[config.mk]
export PLATFORM = asap7
export DESIGN_NAME = udiv64_ctrl_flat
export DESIGN_NICKNAME = d
export VERILOG_FILES = /design/src/rtl/udiv64_ctrl_pkg.sv /design/src/rtl/udiv64_ctrl_if.sv /design/src/rtl/udiv64_ctrl_edge_det.sv /design/src/rtl/udiv64_ctrl.sv /design/src/flat_wrapper.sv
export SDC_FILE = /design/constraint.sdc
export NUM_CORES = 1
export LEC_CHECK = 0
export BUFFER_PORTS_ARGS = -buffer_cell BUFx2_ASAP7_75t_R
export CAP_MARGIN = 20
export CORE_UTILIZATION = 35
export CORNER = TC
export CTS_CLUSTER_DIAMETER = 30
export DETAILED_ROUTE_END_ITERATION = 16
export PLACE_DENSITY_LB_ADDON = 0.1
export SYNTH_ARGS = -nofsm -noshare
export SYNTH_HDL_FRONTEND = slang
export SYNTH_HIERARCHICAL = 1
export SYNTH_MINIMUM_KEEP_SIZE = 0
export SYNTH_SLANG_ARGS = --single-unit
export TNS_END_PERCENT = 20
[constraint.sdc]
# times in ps, capacitances in fF
create_clock -name clk -period 420 [get_ports clk]
set_input_delay 63 -clock clk [delete_from_list [all_inputs] [get_ports clk]]
set_output_delay 63 -clock clk [all_outputs]
set_load 1 [all_outputs]
[src/rtl/udiv64_ctrl_pkg.sv]
`default_nettype none
// ============================================================================
// Module      : udiv64_ctrl_pkg
// Description : Shared encodings for the 64-bit divider GPIO sequencer.
// Revision    : 1.0 - initial release
// ============================================================================
package udiv64_ctrl_pkg;

    localparam int c_st_w = 3;

    localparam logic [c_st_w-1:0] c_st_idle  = 3'd0;
    localparam logic [c_st_w-1:0] c_st_load  = 3'd1;
    localparam logic [c_st_w-1:0] c_st_issue = 3'd2;
    localparam logic [c_st_w-1:0] c_st_wait  = 3'd3;
    localparam logic [c_st_w-1:0] c_st_done  = 3'd4;
    localparam logic [c_st_w-1:0] c_st_err   = 3'd5;

    typedef enum logic [c_st_w-1:0] {
        ST_IDLE  = c_st_idle,
        ST_LOAD  = c_st_load,
        ST_ISSUE = c_st_issue,
        ST_WAIT  = c_st_wait,
        ST_DONE  = c_st_done,
        ST_ERR   = c_st_err
    } state_t;

    // Bit positions inside ctrl_reg
    localparam int c_ctrl_wr    = 0;
    localparam int c_ctrl_start = 1;
    localparam int c_ctrl_abort = 2;
    localparam int c_ctrl_w     = 3;

    // Operand write locations (in_loc[1:0])
    localparam logic [1:0] c_loc_dvd_lo = 2'd0;
    localparam logic [1:0] c_loc_dvd_hi = 2'd1;
    localparam logic [1:0] c_loc_dvs_lo = 2'd2;
    localparam logic [1:0] c_loc_dvs_hi = 2'd3;

    // Result read locations (in_loc[3:2])
    localparam logic [1:0] c_loc_q_lo = 2'd0;
    localparam logic [1:0] c_loc_q_hi = 2'd1;
    localparam logic [1:0] c_loc_r_lo = 2'd2;
    localparam logic [1:0] c_loc_r_hi = 2'd3;

    // state_reg field positions
    localparam int c_sr_state_lsb = 0;
    localparam int c_sr_done      = 3;
    localparam int c_sr_dbz       = 4;
    localparam int c_sr_timeout   = 5;
    localparam int c_sr_wr_ign    = 6;
    localparam int c_sr_jobs_lsb  = 16;
    localparam int c_jobs_w       = 16;

endpackage
`default_nettype wire

[src/rtl/udiv64_ctrl_if.sv]
`default_nettype none
// ============================================================================
// Module      : udiv64_ctrl_if
// Description : GPIO register and divider-core signals of the sequencer.
// Revision    : 1.0 - initial release
// ============================================================================
interface udiv64_ctrl_if #(
    parameter int WIDTH = 64,
    parameter int CHUNK = 32
);
    logic [CHUNK-1:0] in_loc;
    logic [CHUNK-1:0] in_val;
    logic [CHUNK-1:0] ctrl_reg;
    logic [CHUNK-1:0] out_loc;
    logic [CHUNK-1:0] out_val;
    logic [CHUNK-1:0] state_reg;

    logic             div_start;
    logic             div_abort;
    logic [WIDTH-1:0] div_dividend;
    logic [WIDTH-1:0] div_divisor;
    logic             div_done;
    logic [WIDTH-1:0] div_quotient;
    logic [WIDTH-1:0] div_remainder;

    // Sequencer side
    modport slave (
        input  in_loc, in_val, ctrl_reg,
        input  div_done, div_quotient, div_remainder,
        output out_loc, out_val, state_reg,
        output div_start, div_abort, div_dividend, div_divisor
    );

    // MCS GPIO and divider-core side
    modport master (
        output in_loc, in_val, ctrl_reg,
        output div_done, div_quotient, div_remainder,
        input  out_loc, out_val, state_reg,
        input  div_start, div_abort, div_dividend, div_divisor
    );
endinterface
`default_nettype wire

[src/rtl/udiv64_ctrl_edge_det.sv]
`default_nettype none
// ============================================================================
// Module      : gpio_edge_det
// Description : N-bit rising-edge detector for software-driven GPIO strobes.
// Revision    : 1.0 - initial release
// ============================================================================
module gpio_edge_det #(
    parameter int N = 3
) (
    input  wire logic         clk,
    input  wire logic         rst,
    input  wire logic [N-1:0] i_sig,
    output logic      [N-1:0] o_rise
);
    logic [N-1:0] r_prev;

    always_ff @(posedge clk) begin
        if (rst) begin
            r_prev <= '0;
        end else begin
            r_prev <= i_sig;
        end
    end

    assign o_rise = i_sig & ~r_prev;
endmodule
`default_nettype wire

[src/rtl/udiv64_ctrl.sv]
`default_nettype none
// ============================================================================
// Module      : udiv64_ctrl
// Description : Sequencer between MCS GPIO registers and the iterative
//               unsigned 64-bit divider core.
// Revision    : 1.0 - initial release
// ============================================================================
module udiv64_ctrl
    import udiv64_ctrl_pkg::*;
#(
    parameter int WIDTH       = 64,
    parameter int CHUNK       = 32,
    parameter int TIMEOUT_CYC = 256
) (
    input  wire logic    clk,
    input  wire logic    reset,
    udiv64_ctrl_if.slave bus
);
    localparam int                 c_tmr_w    = $clog2(TIMEOUT_CYC);
    localparam logic [c_tmr_w-1:0] c_tmr_last = c_tmr_w'(TIMEOUT_CYC - 1);

    logic [c_ctrl_w-1:0] w_rise;
    logic                w_wr_edge;
    logic                w_start_edge;
    logic                w_abort_edge;
    logic                w_busy;
    logic [CHUNK-1:0]    w_rd_chunk;
    logic [CHUNK-1:0]    w_state_word;

    state_t              r_state;
    logic [WIDTH-1:0]    r_dvd;
    logic [WIDTH-1:0]    r_dvs;
    logic [WIDTH-1:0]    r_q;
    logic [WIDTH-1:0]    r_r;
    logic                r_done;
    logic                r_dbz;
    logic                r_timeout;
    logic                r_wr_ign;
    logic [c_jobs_w-1:0] r_jobs;
    logic [c_tmr_w-1:0]  r_timer;
    logic                r_div_start;
    logic                r_div_abort;
    logic [CHUNK-1:0]    r_out_loc;
    logic [CHUNK-1:0]    r_out_val;

    gpio_edge_det #(
        .N (c_ctrl_w)
    ) u_edge_det (
        .clk    (clk),
        .rst    (reset),
        .i_sig  (bus.ctrl_reg[c_ctrl_w-1:0]),
        .o_rise (w_rise)
    );

    assign w_wr_edge    = w_rise[c_ctrl_wr];
    assign w_start_edge = w_rise[c_ctrl_start];
    assign w_abort_edge = w_rise[c_ctrl_abort];
    assign w_busy       = (r_state == ST_ISSUE) || (r_state == ST_WAIT);

    always_comb begin
        w_rd_chunk = '0;
        case (bus.in_loc[3:2])
            c_loc_q_lo: w_rd_chunk = r_q[CHUNK-1:0];
            c_loc_q_hi: w_rd_chunk = r_q[WIDTH-1 -: CHUNK];
            c_loc_r_lo: w_rd_chunk = r_r[CHUNK-1:0];
            c_loc_r_hi: w_rd_chunk = r_r[WIDTH-1 -: CHUNK];
            default:    w_rd_chunk = '0;
        endcase
    end

    always_comb begin
        w_state_word                                = '0;
        w_state_word[c_sr_state_lsb +: c_st_w]      = r_state;
        w_state_word[c_sr_done]                     = r_done;
        w_state_word[c_sr_dbz]                      = r_dbz;
        w_state_word[c_sr_timeout]                  = r_timeout;
        w_state_word[c_sr_wr_ign]                   = r_wr_ign;
        w_state_word[c_sr_jobs_lsb +: c_jobs_w]     = r_jobs;
    end

    always_ff @(posedge clk) begin
        if (reset) begin
            r_state     <= ST_IDLE;
            r_dvd       <= '0;
            r_dvs       <= '0;
            r_q         <= '0;
            r_r         <= '0;
            r_done      <= 1'b0;
            r_dbz       <= 1'b0;
            r_timeout   <= 1'b0;
            r_wr_ign    <= 1'b0;
            r_jobs      <= '0;
            r_timer     <= '0;
            r_div_start <= 1'b0;
            r_div_abort <= 1'b0;
            r_out_loc   <= '0;
            r_out_val   <= '0;
        end else begin
            r_div_start <= 1'b0;
            r_div_abort <= 1'b0;
            r_out_loc   <= {{(CHUNK-2){1'b0}}, bus.in_loc[3:2]};
            r_out_val   <= w_rd_chunk;

            if (w_abort_edge) begin
                // Only the core needs telling; operands and results survive.
                if (w_busy) begin
                    r_div_abort <= 1'b1;
                end
                r_timer <= '0;
                r_state <= ST_IDLE;
            end else begin
                case (r_state)
                    ST_ISSUE: begin
                        r_timer <= '0;
                        r_state <= ST_WAIT;
                    end

                    ST_WAIT: begin
                        if (bus.div_done) begin
                            r_q     <= bus.div_quotient;
                            r_r     <= bus.div_remainder;
                            r_done  <= 1'b1;
                            r_jobs  <= r_jobs + 1'b1;
                            r_state <= ST_DONE;
                        end else if (r_timer == c_tmr_last) begin
                            r_div_abort <= 1'b1;
                            r_timeout   <= 1'b1;
                            r_state     <= ST_ERR;
                        end else begin
                            r_timer <= r_timer + 1'b1;
                        end
                    end

                    default: begin
                        if (w_start_edge) begin
                            if (r_dvs == '0) begin
                                // Divide by zero is resolved here; the core never starts.
                                r_q     <= '1;
                                r_r     <= r_dvd;
                                r_dbz   <= 1'b1;
                                r_done  <= 1'b1;
                                r_jobs  <= r_jobs + 1'b1;
                                r_state <= ST_DONE;
                            end else begin
                                r_div_start <= 1'b1;
                                r_state     <= ST_ISSUE;
                            end
                        end else if (w_wr_edge) begin
                            case (bus.in_loc[1:0])
                                c_loc_dvd_lo: r_dvd[CHUNK-1:0]     <= bus.in_val;
                                c_loc_dvd_hi: r_dvd[WIDTH-1 -: CHUNK] <= bus.in_val;
                                c_loc_dvs_lo: r_dvs[CHUNK-1:0]     <= bus.in_val;
                                c_loc_dvs_hi: r_dvs[WIDTH-1 -: CHUNK] <= bus.in_val;
                                default:      r_dvd                <= r_dvd;
                            endcase
                            r_done    <= 1'b0;
                            r_dbz     <= 1'b0;
                            r_timeout <= 1'b0;
                            r_wr_ign  <= 1'b0;
                            r_state   <= ST_LOAD;
                        end
                    end
                endcase

                // Operands are frozen while the core runs.
                if (w_busy && (w_wr_edge || w_start_edge)) begin
                    r_wr_ign <= 1'b1;
                end
            end
        end
    end

    assign bus.div_start    = r_div_start;
    assign bus.div_abort    = r_div_abort;
    assign bus.div_dividend = r_dvd;
    assign bus.div_divisor  = r_dvs;
    assign bus.out_loc      = r_out_loc;
    assign bus.out_val      = r_out_val;
    assign bus.state_reg    = w_state_word;

endmodule
`default_nettype wire

[src/flat_wrapper.sv]
// flat-port wrapper written by rule: the top's interface ports become plain ports
module udiv64_ctrl_flat import udiv64_ctrl_pkg::*;
#(
    parameter int WIDTH       = 64,
    parameter int CHUNK       = 32,
    parameter int TIMEOUT_CYC = 256
)
  (clk, reset, bus_in_loc, bus_in_val, bus_ctrl_reg, bus_div_done, bus_div_quotient, bus_div_remainder, bus_out_loc, bus_out_val, bus_state_reg, bus_div_start, bus_div_abort, bus_div_dividend, bus_div_divisor);
  udiv64_ctrl_if #(.WIDTH(WIDTH), .CHUNK(CHUNK)) bus_i ();
  input  wire logic clk;
  input  wire logic reset;
  input wire logic [$bits(bus_i.in_loc)-1:0] bus_in_loc;
  input wire logic [$bits(bus_i.in_val)-1:0] bus_in_val;
  input wire logic [$bits(bus_i.ctrl_reg)-1:0] bus_ctrl_reg;
  input wire logic [$bits(bus_i.div_done)-1:0] bus_div_done;
  input wire logic [$bits(bus_i.div_quotient)-1:0] bus_div_quotient;
  input wire logic [$bits(bus_i.div_remainder)-1:0] bus_div_remainder;
  output wire logic [$bits(bus_i.out_loc)-1:0] bus_out_loc;
  output wire logic [$bits(bus_i.out_val)-1:0] bus_out_val;
  output wire logic [$bits(bus_i.state_reg)-1:0] bus_state_reg;
  output wire logic [$bits(bus_i.div_start)-1:0] bus_div_start;
  output wire logic [$bits(bus_i.div_abort)-1:0] bus_div_abort;
  output wire logic [$bits(bus_i.div_dividend)-1:0] bus_div_dividend;
  output wire logic [$bits(bus_i.div_divisor)-1:0] bus_div_divisor;
  assign bus_i.in_loc = bus_in_loc;
  assign bus_i.in_val = bus_in_val;
  assign bus_i.ctrl_reg = bus_ctrl_reg;
  assign bus_i.div_done = bus_div_done;
  assign bus_i.div_quotient = bus_div_quotient;
  assign bus_i.div_remainder = bus_div_remainder;
  assign bus_out_loc = bus_i.out_loc;
  assign bus_out_val = bus_i.out_val;
  assign bus_state_reg = bus_i.state_reg;
  assign bus_div_start = bus_i.div_start;
  assign bus_div_abort = bus_i.div_abort;
  assign bus_div_dividend = bus_i.div_dividend;
  assign bus_div_divisor = bus_i.div_divisor;
  udiv64_ctrl #(.WIDTH(WIDTH), .CHUNK(CHUNK), .TIMEOUT_CYC(TIMEOUT_CYC)) u_core (.clk(clk), .reset(reset), .bus(bus_i));
endmodule
# Yosys cells after proc, flatten, opt, wreduce, memory -nomap -nowiden
# Cells that the tools add are included.
word_totals:
  register_bits: 356
  input_bits: 227
  wordCells: 113
op_classes:
  n_addsub: 2
  n_eq_ne: 19
  n_mux: 39
  bitwise_logic: 6
  n_reduce_logical: 28
op_table:
  columns: ["operator", "n"]
  rows:
  - ["$mux 64", 6]
  - ["$pmux 64 s2", 2]
  - ["$pmux 32 s4", 1]
  - ["$logic_not 64->1", 1]
  - ["$mux 16", 3]
  - ["$pmux 16 s2", 1]
  - ["$reduce_and 5->1", 6]
  - ["$add 16x1->16 const B", 1]
  - ["$mux 8", 2]
  - ["$pmux 8 s2", 1]
  - ["$mux 1", 15]
  - ["$mux 3", 5]
  - ["$reduce_bool 2->1", 6]
  - ["$add 8x1->8 const B", 1]
  - ["$eq 2x2->1 const B", 4]
  - ["$eq 8x8->1 const B", 1]
  - ["$ne 2x1->1 const B", 4]
  - ["$ne 2x2->1 const B", 4]
  - ["$reduce_and 4->1", 2]
  - ["$eq 3x2->1 const B", 2]
  - ["$pmux 3 s2", 1]
  - ["$reduce_and 6->1", 1]
  - ["$reduce_or 5->1", 1]
  - ["$eq 2x1->1 const B", 2]
  - ["14 further kinds", 21]

# Logic depth before layout (Yosys ltp)
# Gate-level depths: netlist of run 1.
depth:
  depth_word: 6
  ltp_mapped: 8
  ltp_nobuf: 6

# By module
# Netlist of run 1, hierarchy kept.
by_module_without_submodules:
  columns: ["module", "n_inst", "cells_each", "area_per_inst_um2", "seq_area_each_um2"]
  rows:
  - ["udiv64_ctrl", 1, 1680, 220.202, 94.187]
  - ["gpio_edge_det", 1, 10, 1.648, 0.875]

# Least setup slack after synthesis of run 1
# No wires, ideal clock.
synth_path:
  kind: "reg2reg"
  from: "reg u_core.r_state[2]"
  to: "reg u_core.r_jobs[15]"
  setup_time_ps: 20.6
  t_arrival_ps: 283.5
  setup_slack_ps: 116.0
  path_stages_with_launch: 8
  n_path_buf: 1
  cell_sequence: "DFFHQNx1 -> INVx4 -> OR4x1 -> AO21x2 -> BUFx6f -> OR4x1 -> OR4x1 -> NAND2x1"
synth_via:
  elab_chain_cells: 3
  elab_cells_between_ends: 8
  cone_classes: "eq/ne: 3; mux: 1; bitwise: 1; reduce/logical: 3"
synth_lines:
  columns: ["element", "line_no", "source"]
  rows:
  - ["start, declared", "udiv64_ctrl.sv:30", "state_t r_state;"]
  - ["start signal, assigned", "udiv64_ctrl.sv:83", "r_state <= ST_IDLE;"]
  - ["start signal, assigned", "udiv64_ctrl.sv:110", "r_state <= ST_IDLE;"]
  - ["start signal, assigned", "udiv64_ctrl.sv:115", "r_state <= ST_WAIT;"]
  - ["$eq 3x2->1", "udiv64_ctrl.sv:112", "case (r_state)"]
  - ["$ne 2x2->1 (no line), or another cell as far along", null, null]
  - ["$reduce_and 5->1 (no line)", null, null]
  - ["end signal, assigned", "udiv64_ctrl.sv:123", "r_jobs <= r_jobs + 1'b1;"]
  - ["end signal, assigned", "udiv64_ctrl.sv:142", "r_jobs <= r_jobs + 1'b1;"]
  - ["end, declared", "udiv64_ctrl.sv:39", "logic [c_jobs_w-1:0] r_jobs;"]
# Several ways; a longest one is shown, not always the timed one.
# A chain may end at the register's enable or synchronous reset.

# Worst setup path in the final report of run 1
layout_path:
  from: "reg u_core.r_state[2]"
  to: "reg u_core.r_q[7]"
layout_via:
  elab_chain_cells: 3
  elab_cells_between_ends: 8
  cone_classes: "eq/ne: 3; mux: 1; bitwise: 1; reduce/logical: 3"
layout_lines:
  columns: ["element", "line_no", "source"]
  rows:
  - ["$eq 3x2->1", "udiv64_ctrl.sv:112", null]
  - ["$ne 2x2->1 (no line), or another cell as far along", null, null]
  - ["$reduce_and 5->1 (no line)", null, null]
  - ["end signal, assigned", "udiv64_ctrl.sv:120", "r_q <= bus.div_quotient;"]
  - ["end, declared", "udiv64_ctrl.sv:33", "logic [WIDTH-1:0] r_q;"]
# Several ways; a longest one is shown, not always the timed one.

==> results of run 1 <==
-- where the power goes --
group	leakage, nW	switching [mW]	internal (mW)	total, mW
combinational	151	0.155	0.124	0.279
clock	13.7	0.340	0.433	0.773
sequential	71.9	0.0270	0.983	1.01
-- layout by cell type, fill, tap and decap left out, drive strengths merged --
cell type  instances
OAI22              1
OR5                3
OA211            324
TIELO             39
OAI21              8
OR4               17
XOR2               1
AO21              10
AO33               1
AND5               6
AND2              13
AOI21              6
AO221              3
AOI221            65
OA21              43
AND3               7
NOR2              10
INV              273
OR3               84
AOI211             2
NOR3               4
XNOR2              2
NAND2            269
AND4              18
OR2                4
OA31               2
DFFHQN           326
BUF              423
-- flip-flops by register name (all words and copies together) (netlist names), 8 cells and up --
signal and cells:
u_core/r_jobs 16, u_core/bus.out_val 32, u_core/bus.div_dividend 64, u_core/r_q 64, u_core/bus.div_divisor 64, u_core/r_timer 8
u_core/r_r 64
-- final cells by class --
cell class	instances	area, um^2
tie cells	39	1.71
multi-input cells	903	99.3
flip-flops and latches	326	95.1
well taps	231	6.74
clock inverters	4	0.335
repair buffers	391	30.0
inverters	269	11.9
fillers	3230	370
clock buffers	32	8.59
-- kinds of logic after synthesis --
group                  synth area share
AND/OR/NAND/NOR                   0.177
AO/OA/AOI/OAI                     0.268
XOR/XNOR                        0.00217
buffers and inverters             0.124
flip-flops                        0.428
other                          0.000197
-- per-layer routing --
metal / part of all wire / up-vias / global-route usage
M1: - / 6227 / -
M2: 0.46 / 8885 / 0.251
M3: 0.42 / 860 / 0.165
M4: 0.072 / 262 / 0.0250
M5: 0.051 / 0 / 0.0305
M6: 0 / 0 / 0
M7: 0 / - / 0
-- stage by stage --
stage                     std cells  cell area [um^2]  setup WS (ps)
after global placement         2155               244           64.0
after global routing           2195               254           39.0
final                          2195               254           53.6
after CTS                      2195               254           57.8
after floorplan                1728               224            116
after detailed placement       2155               244           62.8
-- final timing paths --
path	startpoint	end	slack [ps]	cells after the start
setup / recovery	u_core/r_state[2]$_SDFFE_PP0P_	u_core/r_q[7]$_SDFFE_PP0P_	54	6
hold reg to reg	u_core/r_timeout$_SDFFE_PP0P_	u_core/r_timeout$_SDFFE_PP0P_	52	1
setup reg to reg	u_core/r_state[2]$_SDFFE_PP0P_	u_core/r_q[7]$_SDFFE_PP0P_	54	6
hold / removal	reset	u_core/u_edge_det/r_prev[1]$_SDFF_PP0_	6	3
-- critical path, cell delays in order, from the launching register on --
cell and delay (ps):
DFFHQNx1 74, INVx4 16, OR4x1 53, AO21x2 57
BUFx6f 42, OR3x1 41, OA211x2 37
==> metrics.txt, run 1 <==
# TYPE chip_impl_metric gauge
chip_impl_metric{name="grt.overflow.total",unit=""} 0
chip_impl_metric{name="coreArea",unit="um^2"} 624
chip_impl_metric{name="ys_seq_elements",unit=""} 326
chip_impl_metric{name="grt_start_max_net_pins",unit=""} 77
chip_impl_metric{name="grt_overall_usage",unit=""} 0.0956
chip_impl_metric{name="cts.sink_count",unit=""} 326
chip_impl_metric{name="floorplan.initialDensity",unit=""} 0.356
chip_impl_metric{name="inserted_clock_buffers",unit=""} 20
chip_impl_metric{name="power_leakage",unit="nW"} 237
chip_impl_metric{name="synth.yosys.seq_area_share",unit=""} 0.428
chip_impl_metric{name="achievable-frequency",unit="MHz"} 2730
chip_impl_info{name="cts_root_buffer",value="BUFx8"} 1
chip_impl_metric{name="m3RoutedLength",unit="um"} 2570
chip_impl_metric{name="m4_wirelength",unit="um"} 444
chip_impl_info{name="yosys.cell_count.top_type",value="DFFHQNx1"} 1
chip_impl_metric{name="globalplace.congestion",unit=""} 0.576
chip_impl_info{name="cp-end-kind",value="flop"} 1
chip_impl_metric{name="netlist_area",unit="um^2"} 222
chip_impl_metric{name="detailroute.via_count",unit=""} 16234
chip_impl_metric{name="detail_route.drc_violations",unit=""} 0
chip_impl_metric{name="fp.dieArea",unit="um^2"} 739
chip_impl_info{name="cts_tree",value="done"} 1
chip_impl_metric{name="layout.core_utilization",unit=""} 0.407
chip_impl_metric{name="hold_violations",unit=""} 0
chip_impl_metric{name="num_antenna_cells",unit=""} 0
chip_impl_metric{name="synth.top_cell.area_share",unit=""} 0.428
chip_impl_metric{name="final.min_clock_period",unit="ps"} 366
chip_impl_metric{name="clock_tree.buffer_depth",unit=""} 3
chip_impl_metric{name="hpwl_reported_at_the_end_of_detailed_placement",unit="um"} 4530
chip_impl_metric{name="postRouteAntennaNets",unit=""} 0
chip_impl_info{name="synth_common_cells",value="DFFHQNx1, OA211x2, NAND2x1, INVx1, BUFx2"} 1
chip_impl_metric{name="finalWirelength",unit="um"} 6160
chip_impl_metric{name="timing.hold.ws",unit="ps"} 6.01
chip_impl_info{name="grt_setup_unrepaired",value="no"} 1
chip_impl_info{name="run_status",value="finished clean"} 1
chip_impl_metric{name="final_layout_size_suffix_gt1_frac",unit=""} 0.419
chip_impl_info{name="cell_accounting_for_the_most_synthesized_area",value="DFFHQNx1"} 1
chip_impl_metric{name="ctsHoldBuffers",unit=""} 4
chip_impl_metric{name="post_cts_resized",unit=""} 0
chip_impl_metric{name="slew_violations",unit=""} 0
chip_impl_metric{name="final_nets",unit=""} 2177
chip_impl_metric{name="ys_warn_count",unit=""} 34
chip_impl_metric{name="max_slew_margin",unit=""} 0.126
chip_impl_metric{name="finalSetupViolations",unit=""} 0
chip_impl_metric{name="worstSkewPairLatency",unit="ps"} 92
chip_impl_metric{name="worst_setup_hold_path_clk_slew",unit="ps"} 18
chip_impl_info{name="synthTopCellsByArea",value="DFFHQNx1, OA211x2, NAND2x1, AOI221x1, INVx1"} 1
chip_impl_metric{name="worstPathArrival",unit="ps"} 446
chip_impl_metric{name="cts.repair_timing.setup_buffer_count",unit=""} 0
chip_impl_metric{name="wl_m2",unit="um"} 2830
chip_impl_info{name="crit_type",value="flop to flop"} 1
chip_impl_metric{name="number_of_cell_rows",unit=""} 92
chip_impl_metric{name="finalClockSkew",unit="ps"} 10.4
chip_impl_metric{name="fin_crit_sh",unit=""} 0.872
chip_impl_info{name="synth_top_flop_cell",value="DFFHQNx1"} 1
chip_impl_metric{name="wire_length_of_the_first_global_routing_pass",unit="um"} 8830
chip_impl_metric{name="fin_total_pwr",unit="mW"} 2.06
chip_impl_info{name="hold_path_class",value="primary input to flop"} 1
chip_impl_metric{name="synthCells",unit=""} 1690
chip_impl_metric{name="grt_pass1_vias",unit=""} 14550
chip_impl_metric{name="areaGrowthSynthToFinish",unit="%"} 14.3
chip_impl_metric{name="crit_path_max_fanout",unit=""} 46
chip_impl_metric{name="power.ir.vdd_worst",unit="mV"} 3.00
chip_impl_metric{name="pwr_density_cell",unit="nW/um^2"} 8130
chip_impl_metric{name="timing.max_cap.violations",unit=""} 0
chip_impl_metric{name="proportion_of_synthesized_flip_flops_having_asynchronous_set_or_reset",unit=""} 0
chip_impl_metric{name="route.detailed.vias_per_inst",unit=""} 7.40
chip_impl_metric{name="io_pins",unit=""} 453
chip_impl_metric{name="timing.setup.tns",unit="ps"} 0
chip_impl_info{name="critical_path.startpoint_type",value="flop"} 1
chip_impl_metric{name="vertical_die_dimension",unit="um"} 27.2
chip_impl_metric{name="port_buffers",unit=""} 356
chip_impl_metric{name="yosysUniqueCellTypes",unit=""} 36
chip_impl_metric{name="transition_time_at_the_pin_with_the_least_slew_margin",unit="ps"} 280
chip_impl_metric{name="clock_tree.htree_level_count",unit=""} 1
chip_impl_metric{name="crit_path_required_time",unit="ps"} 500
chip_impl_metric{name="floorplan.die.width",unit="um"} 27.2
chip_impl_metric{name="drt_iter0_drc",unit=""} 506
chip_impl_metric{name="routedWlPerCell",unit="um"} 2.80
chip_impl_metric{name="syn_area_per_cell",unit="um^2"} 0.131
chip_impl_metric{name="drt-pass1-iter-count",unit=""} 5
Power figures use the tool's default switching activity.
==> run 2: changes to the inputs <==
PLACE_DENSITY_LB_ADDON = unset   (was 0.1)
==> run 2 against run 1 <==
Effect of this change: flip-flop and latch count is the same; critical path depth is the same; via count grew 0.47%.
==> metrics.txt, run 2 (synthesis results as in run 1) <==
# TYPE chip_impl_metric gauge
chip_impl_info{name="run_status",value="finished clean"} 1
chip_impl_metric{name="grt_start_max_net_pins",unit=""} 110
chip_impl_metric{name="wire_length_of_the_first_global_routing_pass",unit="um"} 8680
chip_impl_metric{name="fin_total_pwr",unit="mW"} 2.12
chip_impl_metric{name="floorplan.die.width",unit="um"} 27.2
chip_impl_metric{name="floorplan.initialDensity",unit=""} 0.356
chip_impl_metric{name="slew_violations",unit=""} 0
chip_impl_info{name="most_common_cell_after_layout_fill_and_taps_aside",value="BUFx2"} 1
chip_impl_metric{name="p_seq_frac",unit=""} 0.476
chip_impl_metric{name="vertical_die_dimension",unit="um"} 27.2
chip_impl_metric{name="transition_time_at_the_pin_with_the_least_slew_margin",unit="ps"} 290
chip_impl_metric{name="routedWlPerCell",unit="um"} 2.73
chip_impl_metric{name="port_buffers",unit=""} 356
chip_impl_metric{name="power.share.combinational",unit=""} 0.131
chip_impl_metric{name="pwr-share-clk",unit=""} 0.393
chip_impl_metric{name="power_leakage",unit="nW"} 239
chip_impl_metric{name="p_int",unit="mW"} 1.59
chip_impl_metric{name="power.net_switching",unit="uW"} 531
chip_impl_info{name="critical_path_s_top_delay_family",value="simple AND/OR/NAND/NOR gates"} 1
chip_impl_info{name="crit_type",value="flop to flop"} 1
chip_impl_metric{name="finalWirelength",unit="um"} 6000
chip_impl_metric{name="power.ir.vdd_worst",unit="mV"} 3.19
chip_impl_metric{name="final.min_clock_period",unit="ps"} 369
chip_impl_metric{name="detail_route.drc_violations",unit=""} 0
chip_impl_metric{name="pwr_density_cell",unit="nW/um^2"} 8320
chip_impl_metric{name="r2r_setup_slack",unit="ps"} 51
chip_impl_metric{name="fp.dieArea",unit="um^2"} 739
chip_impl_info{name="path_cells",value="AND4x1, NAND2x1, OR4x1, OAI21x1, BUFx3, AOI221x1"} 1
chip_impl_metric{name="timing.setup.tns",unit="ps"} 0
chip_impl_metric{name="globalplace.congestion",unit=""} 0.589
chip_impl_info{name="worst_path_max_delay_cell",value="BUFx3"} 1
chip_impl_metric{name="final_layout_size_suffix_gt1_frac",unit=""} 0.420
chip_impl_metric{name="worst_setup_hold_path_clk_slew",unit="ps"} 20
chip_impl_metric{name="drt-pass1-iter-count",unit=""} 4
chip_impl_metric{name="crit_path_required_time",unit="ps"} 494
chip_impl_metric{name="cts.repair_timing.setup_buffer_count",unit=""} 0
chip_impl_metric{name="detailroute.via_count",unit=""} 16311
chip_impl_metric{name="finalClockSkew",unit="ps"} 9.92
chip_impl_metric{name="critPathBufInv",unit=""} 1
chip_impl_info{name="critical_path.startpoint_type",value="flop"} 1
chip_impl_metric{name="worstPathArrival",unit="ps"} 443
chip_impl_info{name="grt_setup_unrepaired",value="no"} 1
chip_impl_metric{name="postRouteAntennaNets",unit=""} 0
chip_impl_metric{name="finalSetupViolations",unit=""} 0
chip_impl_info{name="layout_common_cells",value="BUFx2, DFFHQNx1, OA211x2, NAND2x1, INVx1"} 1
chip_impl_info{name="cp-end-kind",value="flop"} 1
chip_impl_info{name="cts_tree",value="done"} 1
chip_impl_info{name="cts_root_buffer",value="BUFx8"} 1
chip_impl_metric{name="inserted_clock_buffers",unit=""} 20
chip_impl_metric{name="cts.sink_count",unit=""} 326
chip_impl_metric{name="coreArea",unit="um^2"} 624
chip_impl_info{name="hold_path_class",value="primary input to flop"} 1
chip_impl_metric{name="n_fill_cell",unit=""} 3042
chip_impl_metric{name="hold_violations",unit=""} 0
chip_impl_metric{name="clock_tree.buffer_depth",unit=""} 3
chip_impl_metric{name="hpwl_reported_at_the_end_of_detailed_placement",unit="um"} 4470
chip_impl_metric{name="num_antenna_cells",unit=""} 0
chip_impl_metric{name="switching_share",unit=""} 0.250
chip_impl_metric{name="route.detailed.vias_per_inst",unit=""} 7.41
chip_impl_metric{name="grt_pass1_vias",unit=""} 14842
chip_impl_metric{name="worstSkewPairLatency",unit="ps"} 93
chip_impl_metric{name="final_nets",unit=""} 2183
chip_impl_metric{name="achievable-frequency",unit="MHz"} 2710
chip_impl_metric{name="timing.max_cap.violations",unit=""} 0
chip_impl_metric{name="drt_iter0_drc",unit=""} 467
chip_impl_metric{name="grt_overall_usage",unit=""} 0.0936
chip_impl_metric{name="areaGrowthSynthToFinish",unit="%"} 15.0
chip_impl_metric{name="fin_crit_sh",unit=""} 0.878
chip_impl_metric{name="max_slew_margin",unit=""} 0.0940
chip_impl_metric{name="number_of_cell_rows",unit=""} 92
chip_impl_metric{name="clock_tree.htree_level_count",unit=""} 1
chip_impl_metric{name="grt.overflow.total",unit=""} 0
chip_impl_metric{name="io_pins",unit=""} 453
chip_impl_metric{name="critPathMaxStageDelay",unit="ps"} 74
chip_impl_metric{name="crit_path_max_fanout",unit=""} 52
==> run 2: cell count changes in the layout (fill, tap and decap cells not counted), sizes merged <==
cell / previous run / this run
CKINVDC: 0 / 1
BUF: 423 / 429
INV: 273 / 271
==> run 2: final cells by class <==
class                      count  area, um^2  area share
tie                           39        1.71     0.00668
timing repair buffer         397        30.5       0.119
clock buffer                  32        9.45      0.0370
tap                          231        6.74      0.0264
clock inverter                 3       0.554     0.00217
sequential                   326        95.1       0.373
multi-input combinational    903        99.3       0.389
inverter                     269        11.9      0.0466
==> run 2: stage by stage <==
stage	instances	hold slack, ps	worst slack (ps)	area [um^2]	util
floorplan	1728	50.2	116	224	-
finish	2200	7.21	51.3	255	0.409
detailed placement	2157	52.8	64.5	245	0.392
global placement	2157	51.9	65.5	245	0.392
global route	2200	3.68	38.5	255	0.409
CTS	2200	0.152	51.6	255	0.409
==> run 2: worst paths after layout <==
kind / from / end / cells after the start
max: u_core/bus.div_divisor[27]$_SDFFE_PP0P_ / u_core/r_r[40]$_SDFFE_PP0P_ / 6
min: bus_in_val[11] / u_core/bus.div_divisor[43]$_SDFFE_PP0P_ / 2
max reg2reg: u_core/bus.div_divisor[27]$_SDFFE_PP0P_ / u_core/r_r[40]$_SDFFE_PP0P_ / 6
min reg2reg: u_core/r_timeout$_SDFFE_PP0P_ / u_core/r_timeout$_SDFFE_PP0P_ / 1
==> run 2: power groups by stage <==
stage	registers [mW]	clock network [mW]	logic, mW
after floorplan	1.04	0	0.213
final	1.01	0.834	0.279
after global placement	1.04	0	0.277
after CTS	1.01	0.839	0.280
after detailed placement	1.04	0	0.279
after global routing	1.01	0.864	0.295
==> run 2: timing repair <==
action,4_1_cts,5_1_grt
resized for setup,0,0
hold buffers,8,0
hold endpoints to repair,5,0
==> run 2: routing by layer <==
layer	up-vias	GRT usage	part of all wire	wire length (um)
M1	6238	-	-	-
M2	8817	0.242	0.44	2640
M5	2	0.0274	0.049	296
M7	-	0	0	0
M4	242	0.0323	0.092	555
M6	0	0	0	0
M3	1012	0.161	0.42	2510
==> run 3: changes to the inputs <==
HOLD_SLACK_MARGIN = 3.0   (was unset)
REMOVE_ABC_BUFFERS = 1   (was unset)
SYNTH_HIERARCHICAL = unset   (was 1)
SYNTH_MINIMUM_KEEP_SIZE = unset   (was 0)
==> run 3 against run 2 <==
Effect of this change: utilization increased by 0.46 points; wire length increased by 1.7%; power decreased by 4.2%; largest cell class unchanged; sequential power about the same; final cell count increased by 7.9%; clock power decreased by 15%; clock-buffer cell count decreased by 3; non-clock buffer count increased by 78; synthesized cell count increased by 4.9%; critical path depth increased by 1; flip-flop and latch count unchanged; register-to-register slack got worse by 2 ps.
==> metrics.txt, run 3 <==
# TYPE chip_impl_metric gauge
chip_impl_info{name="run_status",value="finished clean"} 1
chip_impl_metric{name="worstSkewPairLatency",unit="ps"} 91
chip_impl_metric{name="max_slew_margin",unit=""} 0.0641
chip_impl_info{name="cts_tree",value="done"} 1
chip_impl_info{name="yosys.cell_count.top_type",value="INVx1"} 1
chip_impl_metric{name="finalWirelength",unit="um"} 6100
chip_impl_metric{name="num_antenna_cells",unit=""} 0
chip_impl_metric{name="layout.core_utilization",unit=""} 0.414
chip_impl_metric{name="yosysUniqueCellTypes",unit=""} 34
chip_impl_metric{name="detail_route.drc_violations",unit=""} 0
chip_impl_info{name="synth_top_flop_cell",value="DFFHQNx1"} 1
chip_impl_metric{name="wire_length_of_the_first_global_routing_pass",unit="um"} 9040
chip_impl_metric{name="clock_tree.htree_level_count",unit=""} 1
chip_impl_metric{name="synth_simple_gate_area_share",unit=""} 0.180
chip_impl_metric{name="hpwl_reported_at_the_end_of_detailed_placement",unit="um"} 4470
chip_impl_metric{name="synth.top_cell.area_share",unit=""} 0.414
chip_impl_metric{name="detailroute.via_count",unit=""} 17119
chip_impl_metric{name="route.detailed.vias_per_inst",unit=""} 7.21
chip_impl_metric{name="netlist_area",unit="um^2"} 230
chip_impl_metric{name="synthCells",unit=""} 1773
chip_impl_metric{name="routedWlPerCell",unit="um"} 2.57
chip_impl_metric{name="number_of_cell_rows",unit=""} 94
chip_impl_metric{name="port_buffers",unit=""} 356
chip_impl_metric{name="power.ir.vdd_worst",unit="mV"} 2.91
chip_impl_info{name="synth_common_cells",value="INVx1, DFFHQNx1, NAND2x1, OA211x2, BUFx2"} 1
chip_impl_info{name="layout_common_cells",value="BUFx2, INVx1, DFFHQNx1, NAND2x1, OA211x2"} 1
chip_impl_metric{name="power_leakage",unit="nW"} 251
chip_impl_info{name="cts_root_buffer",value="BUFx8"} 1
chip_impl_metric{name="syn_area_per_cell",unit="um^2"} 0.129
chip_impl_metric{name="fp.dieArea",unit="um^2"} 762
chip_impl_metric{name="worstPathArrival",unit="ps"} 444
chip_impl_metric{name="timing.setup.tns",unit="ps"} 0
chip_impl_metric{name="transition_time_at_the_pin_with_the_least_slew_margin",unit="ps"} 299
chip_impl_info{name="crit_type",value="flop to flop"} 1
chip_impl_metric{name="final_nets",unit=""} 2353
chip_impl_metric{name="crit_path_max_fanout",unit=""} 35
chip_impl_metric{name="n_fill_cell",unit=""} 3220
chip_impl_metric{name="ys_warn_count",unit=""} 1
chip_impl_metric{name="cts.sink_count",unit=""} 326
chip_impl_metric{name="io_pins",unit=""} 453
chip_impl_metric{name="placed_standard_cell_area",unit="um^2"} 255
chip_impl_metric{name="drt-pass1-iter-count",unit=""} 4
chip_impl_metric{name="synth.yosys.seq_area_share",unit=""} 0.414
chip_impl_info{name="cell_accounting_for_the_most_synthesized_area",value="DFFHQNx1"} 1
chip_impl_metric{name="vertical_die_dimension",unit="um"} 27.6
chip_impl_metric{name="grt_overall_usage",unit=""} 0.0932
chip_impl_metric{name="timing.max_cap.violations",unit=""} 0
chip_impl_metric{name="floorplan.die.width",unit="um"} 27.6
chip_impl_metric{name="coreArea",unit="um^2"} 648
chip_impl_metric{name="floorplan.initialDensity",unit=""} 0.354
chip_impl_metric{name="finalSetupViolations",unit=""} 0
chip_impl_info{name="grt_setup_unrepaired",value="no"} 1
chip_impl_metric{name="final_layout_size_suffix_gt1_frac",unit=""} 0.404
chip_impl_metric{name="grt.overflow.total",unit=""} 0
chip_impl_metric{name="dpl.cell_count",unit=""} 2270
chip_impl_metric{name="achievable-frequency",unit="MHz"} 2700
chip_impl_metric{name="layout.cell_area.non_filler",unit="um^2"} 268
chip_impl_metric{name="grt_pass1_vias",unit=""} 16106
chip_impl_metric{name="arithmetic_cell_share_of_the_synthesized_area_counting_full_adders_half_adders_and_majority_gates",unit=""} 0
chip_impl_metric{name="areaGrowthSynthToFinish",unit="%"} 16.8
chip_impl_metric{name="grt_start_max_net_pins",unit=""} 68
chip_impl_metric{name="proportion_of_synthesized_flip_flops_having_asynchronous_set_or_reset",unit=""} 0
chip_impl_info{name="critical_path.startpoint_type",value="flop"} 1
chip_impl_info{name="most_common_cell_after_layout_fill_and_taps_aside",value="BUFx2"} 1
chip_impl_metric{name="fin_crit_sh",unit=""} 0.883
chip_impl_metric{name="inserted_clock_buffers",unit=""} 19
chip_impl_metric{name="finalClockSkew",unit="ps"} 9.90
chip_impl_metric{name="postRouteAntennaNets",unit=""} 0
chip_impl_metric{name="drt_iter0_drc",unit=""} 337
chip_impl_metric{name="final.min_clock_period",unit="ps"} 371
chip_impl_info{name="cp-end-kind",value="flop"} 1
chip_impl_metric{name="cts.repair_timing.setup_buffer_count",unit=""} 0
chip_impl_metric{name="finalNonFillerCells",unit=""} 2373
chip_impl_metric{name="hold_violations",unit=""} 0
chip_impl_info{name="synthTopCellsByArea",value="DFFHQNx1, NAND2x1, OA211x2, INVx1, AOI221x1"} 1
chip_impl_metric{name="clock_tree.buffer_depth",unit=""} 3
chip_impl_metric{name="globalplace.congestion",unit=""} 0.561
chip_impl_info{name="dominant_combinational_cell_family_by_area_after_synthesis",value="compound AO/OA/AOI/OAI gates"} 1
chip_impl_metric{name="fin_total_pwr",unit="mW"} 2.03
chip_impl_metric{name="worst_setup_hold_path_clk_slew",unit="ps"} 22
chip_impl_metric{name="slew_violations",unit=""} 0
chip_impl_metric{name="crit_path_required_time",unit="ps"} 493
chip_impl_metric{name="synth_compound_gate_area_share",unit=""} 0.277
chip_impl_metric{name="pwr_density_cell",unit="nW/um^2"} 7580
chip_impl_metric{name="post_synth_xor_area_fraction",unit=""} 0.00140
chip_impl_metric{name="ys_seq_elements",unit=""} 326
chip_impl_info{name="hold_path_class",value="primary input to flop"} 1
-- run 3: cell types whose count changed in the layout (fill, tap and decap cells not counted), moves of 9 or more --
cell / change
AND2x2: +11
AND3x1: +75
AO31x2: +11
AOI211x1: +63
BUFx2: +67
BUFx3: +9
INVx1: +70
OA211x2: -125
OA21x2: +68
OR3x1: -68
-- run 3: layout make-up --
| class | instances | area, um^2 | area share |
|---|---|---|---|
| Clock buffer | 29 | 7.46 | 0.0278 |
| Tie cell | 39 | 1.71 | 0.00636 |
| Timing Repair Buffer | 475 | 36.7 | 0.137 |
| Clock inverter | 3 | 0.496 | 0.00185 |
| Tap cell | 236 | 6.88 | 0.0257 |
| Inverter | 337 | 14.8 | 0.0552 |
| Sequential cell | 326 | 95.1 | 0.354 |
| Multi-Input combinational cell | 928 | 105 | 0.392 |
-- run 3: kinds of logic after synthesis --
logic type | Yosys count
buffers and inverters | 518
and+or+nand+nor | 459
other | 1
DFF | 326
AOI/OAI and AO/OA | 467
xor gates and xnor gates | 2
-- run 3: what timing repair did --
action,CTS,global route
hold buffers,70,1
hold endpoints to repair,75,2
gates resized for setup,0,0
-- run 3: worst max-delay path, stage by stage, from the launching register on --
cell and delay, ps:
DFFHQNx1 62, AND4x1 36, AND5x1 56, AND3x1 39, AO31x2 32, BUFx3 46
AND3x1 43, AOI211x1 12
-- run 3: worst paths after layout --
check	start	end	slack [ps]	depth (start not counted)
worst max-delay path	u_core.bus.div_divisor[54]$_SDFFE_PP0P_	u_core.r_r[36]$_SDFFE_PP0P_	49	7
worst min-delay path	bus_in_val[14]	u_core.bus.div_dividend[14]$_SDFFE_PP0P_	10	2
worst max register to register	u_core.bus.div_divisor[54]$_SDFFE_PP0P_	u_core.r_r[36]$_SDFFE_PP0P_	49	7
worst min register to register	u_core.r_timer[7]$_SDFFE_PP0P_	u_core.r_timer[7]$_SDFFE_PP0P_	53	1
-- run 3: per-stage QoR --
stage,hold WS (ps),setup WS (ps)
2_1_floorplan,50.5,-280
3_3_place_gp,52.2,62.1
3_5_place_dp,52.7,62.6
4_1_cts,4.05,56.2
5_1_grt,4.38,39.6
6_report,9.56,48.9
-- run 3: report_power, final --
group          total, mW  switching [mW]  internal [mW]
sequential          1.03          0.0333          0.993
combinational      0.301           0.158          0.143
clock              0.706           0.330          0.375
total               2.03           0.522           1.51
-- run 3: metal layers --
layer | wire (um) | share of wire | track usage
M2 | 2410 | 0.39 | 0.221
M3 | 2830 | 0.46 | 0.185
M4 | 583 | 0.096 | 0.0242
M5 | 281 | 0.046 | 0.0245
M6 | 1 | 0.00016 | 0
M7 | 0 | 0 | 0
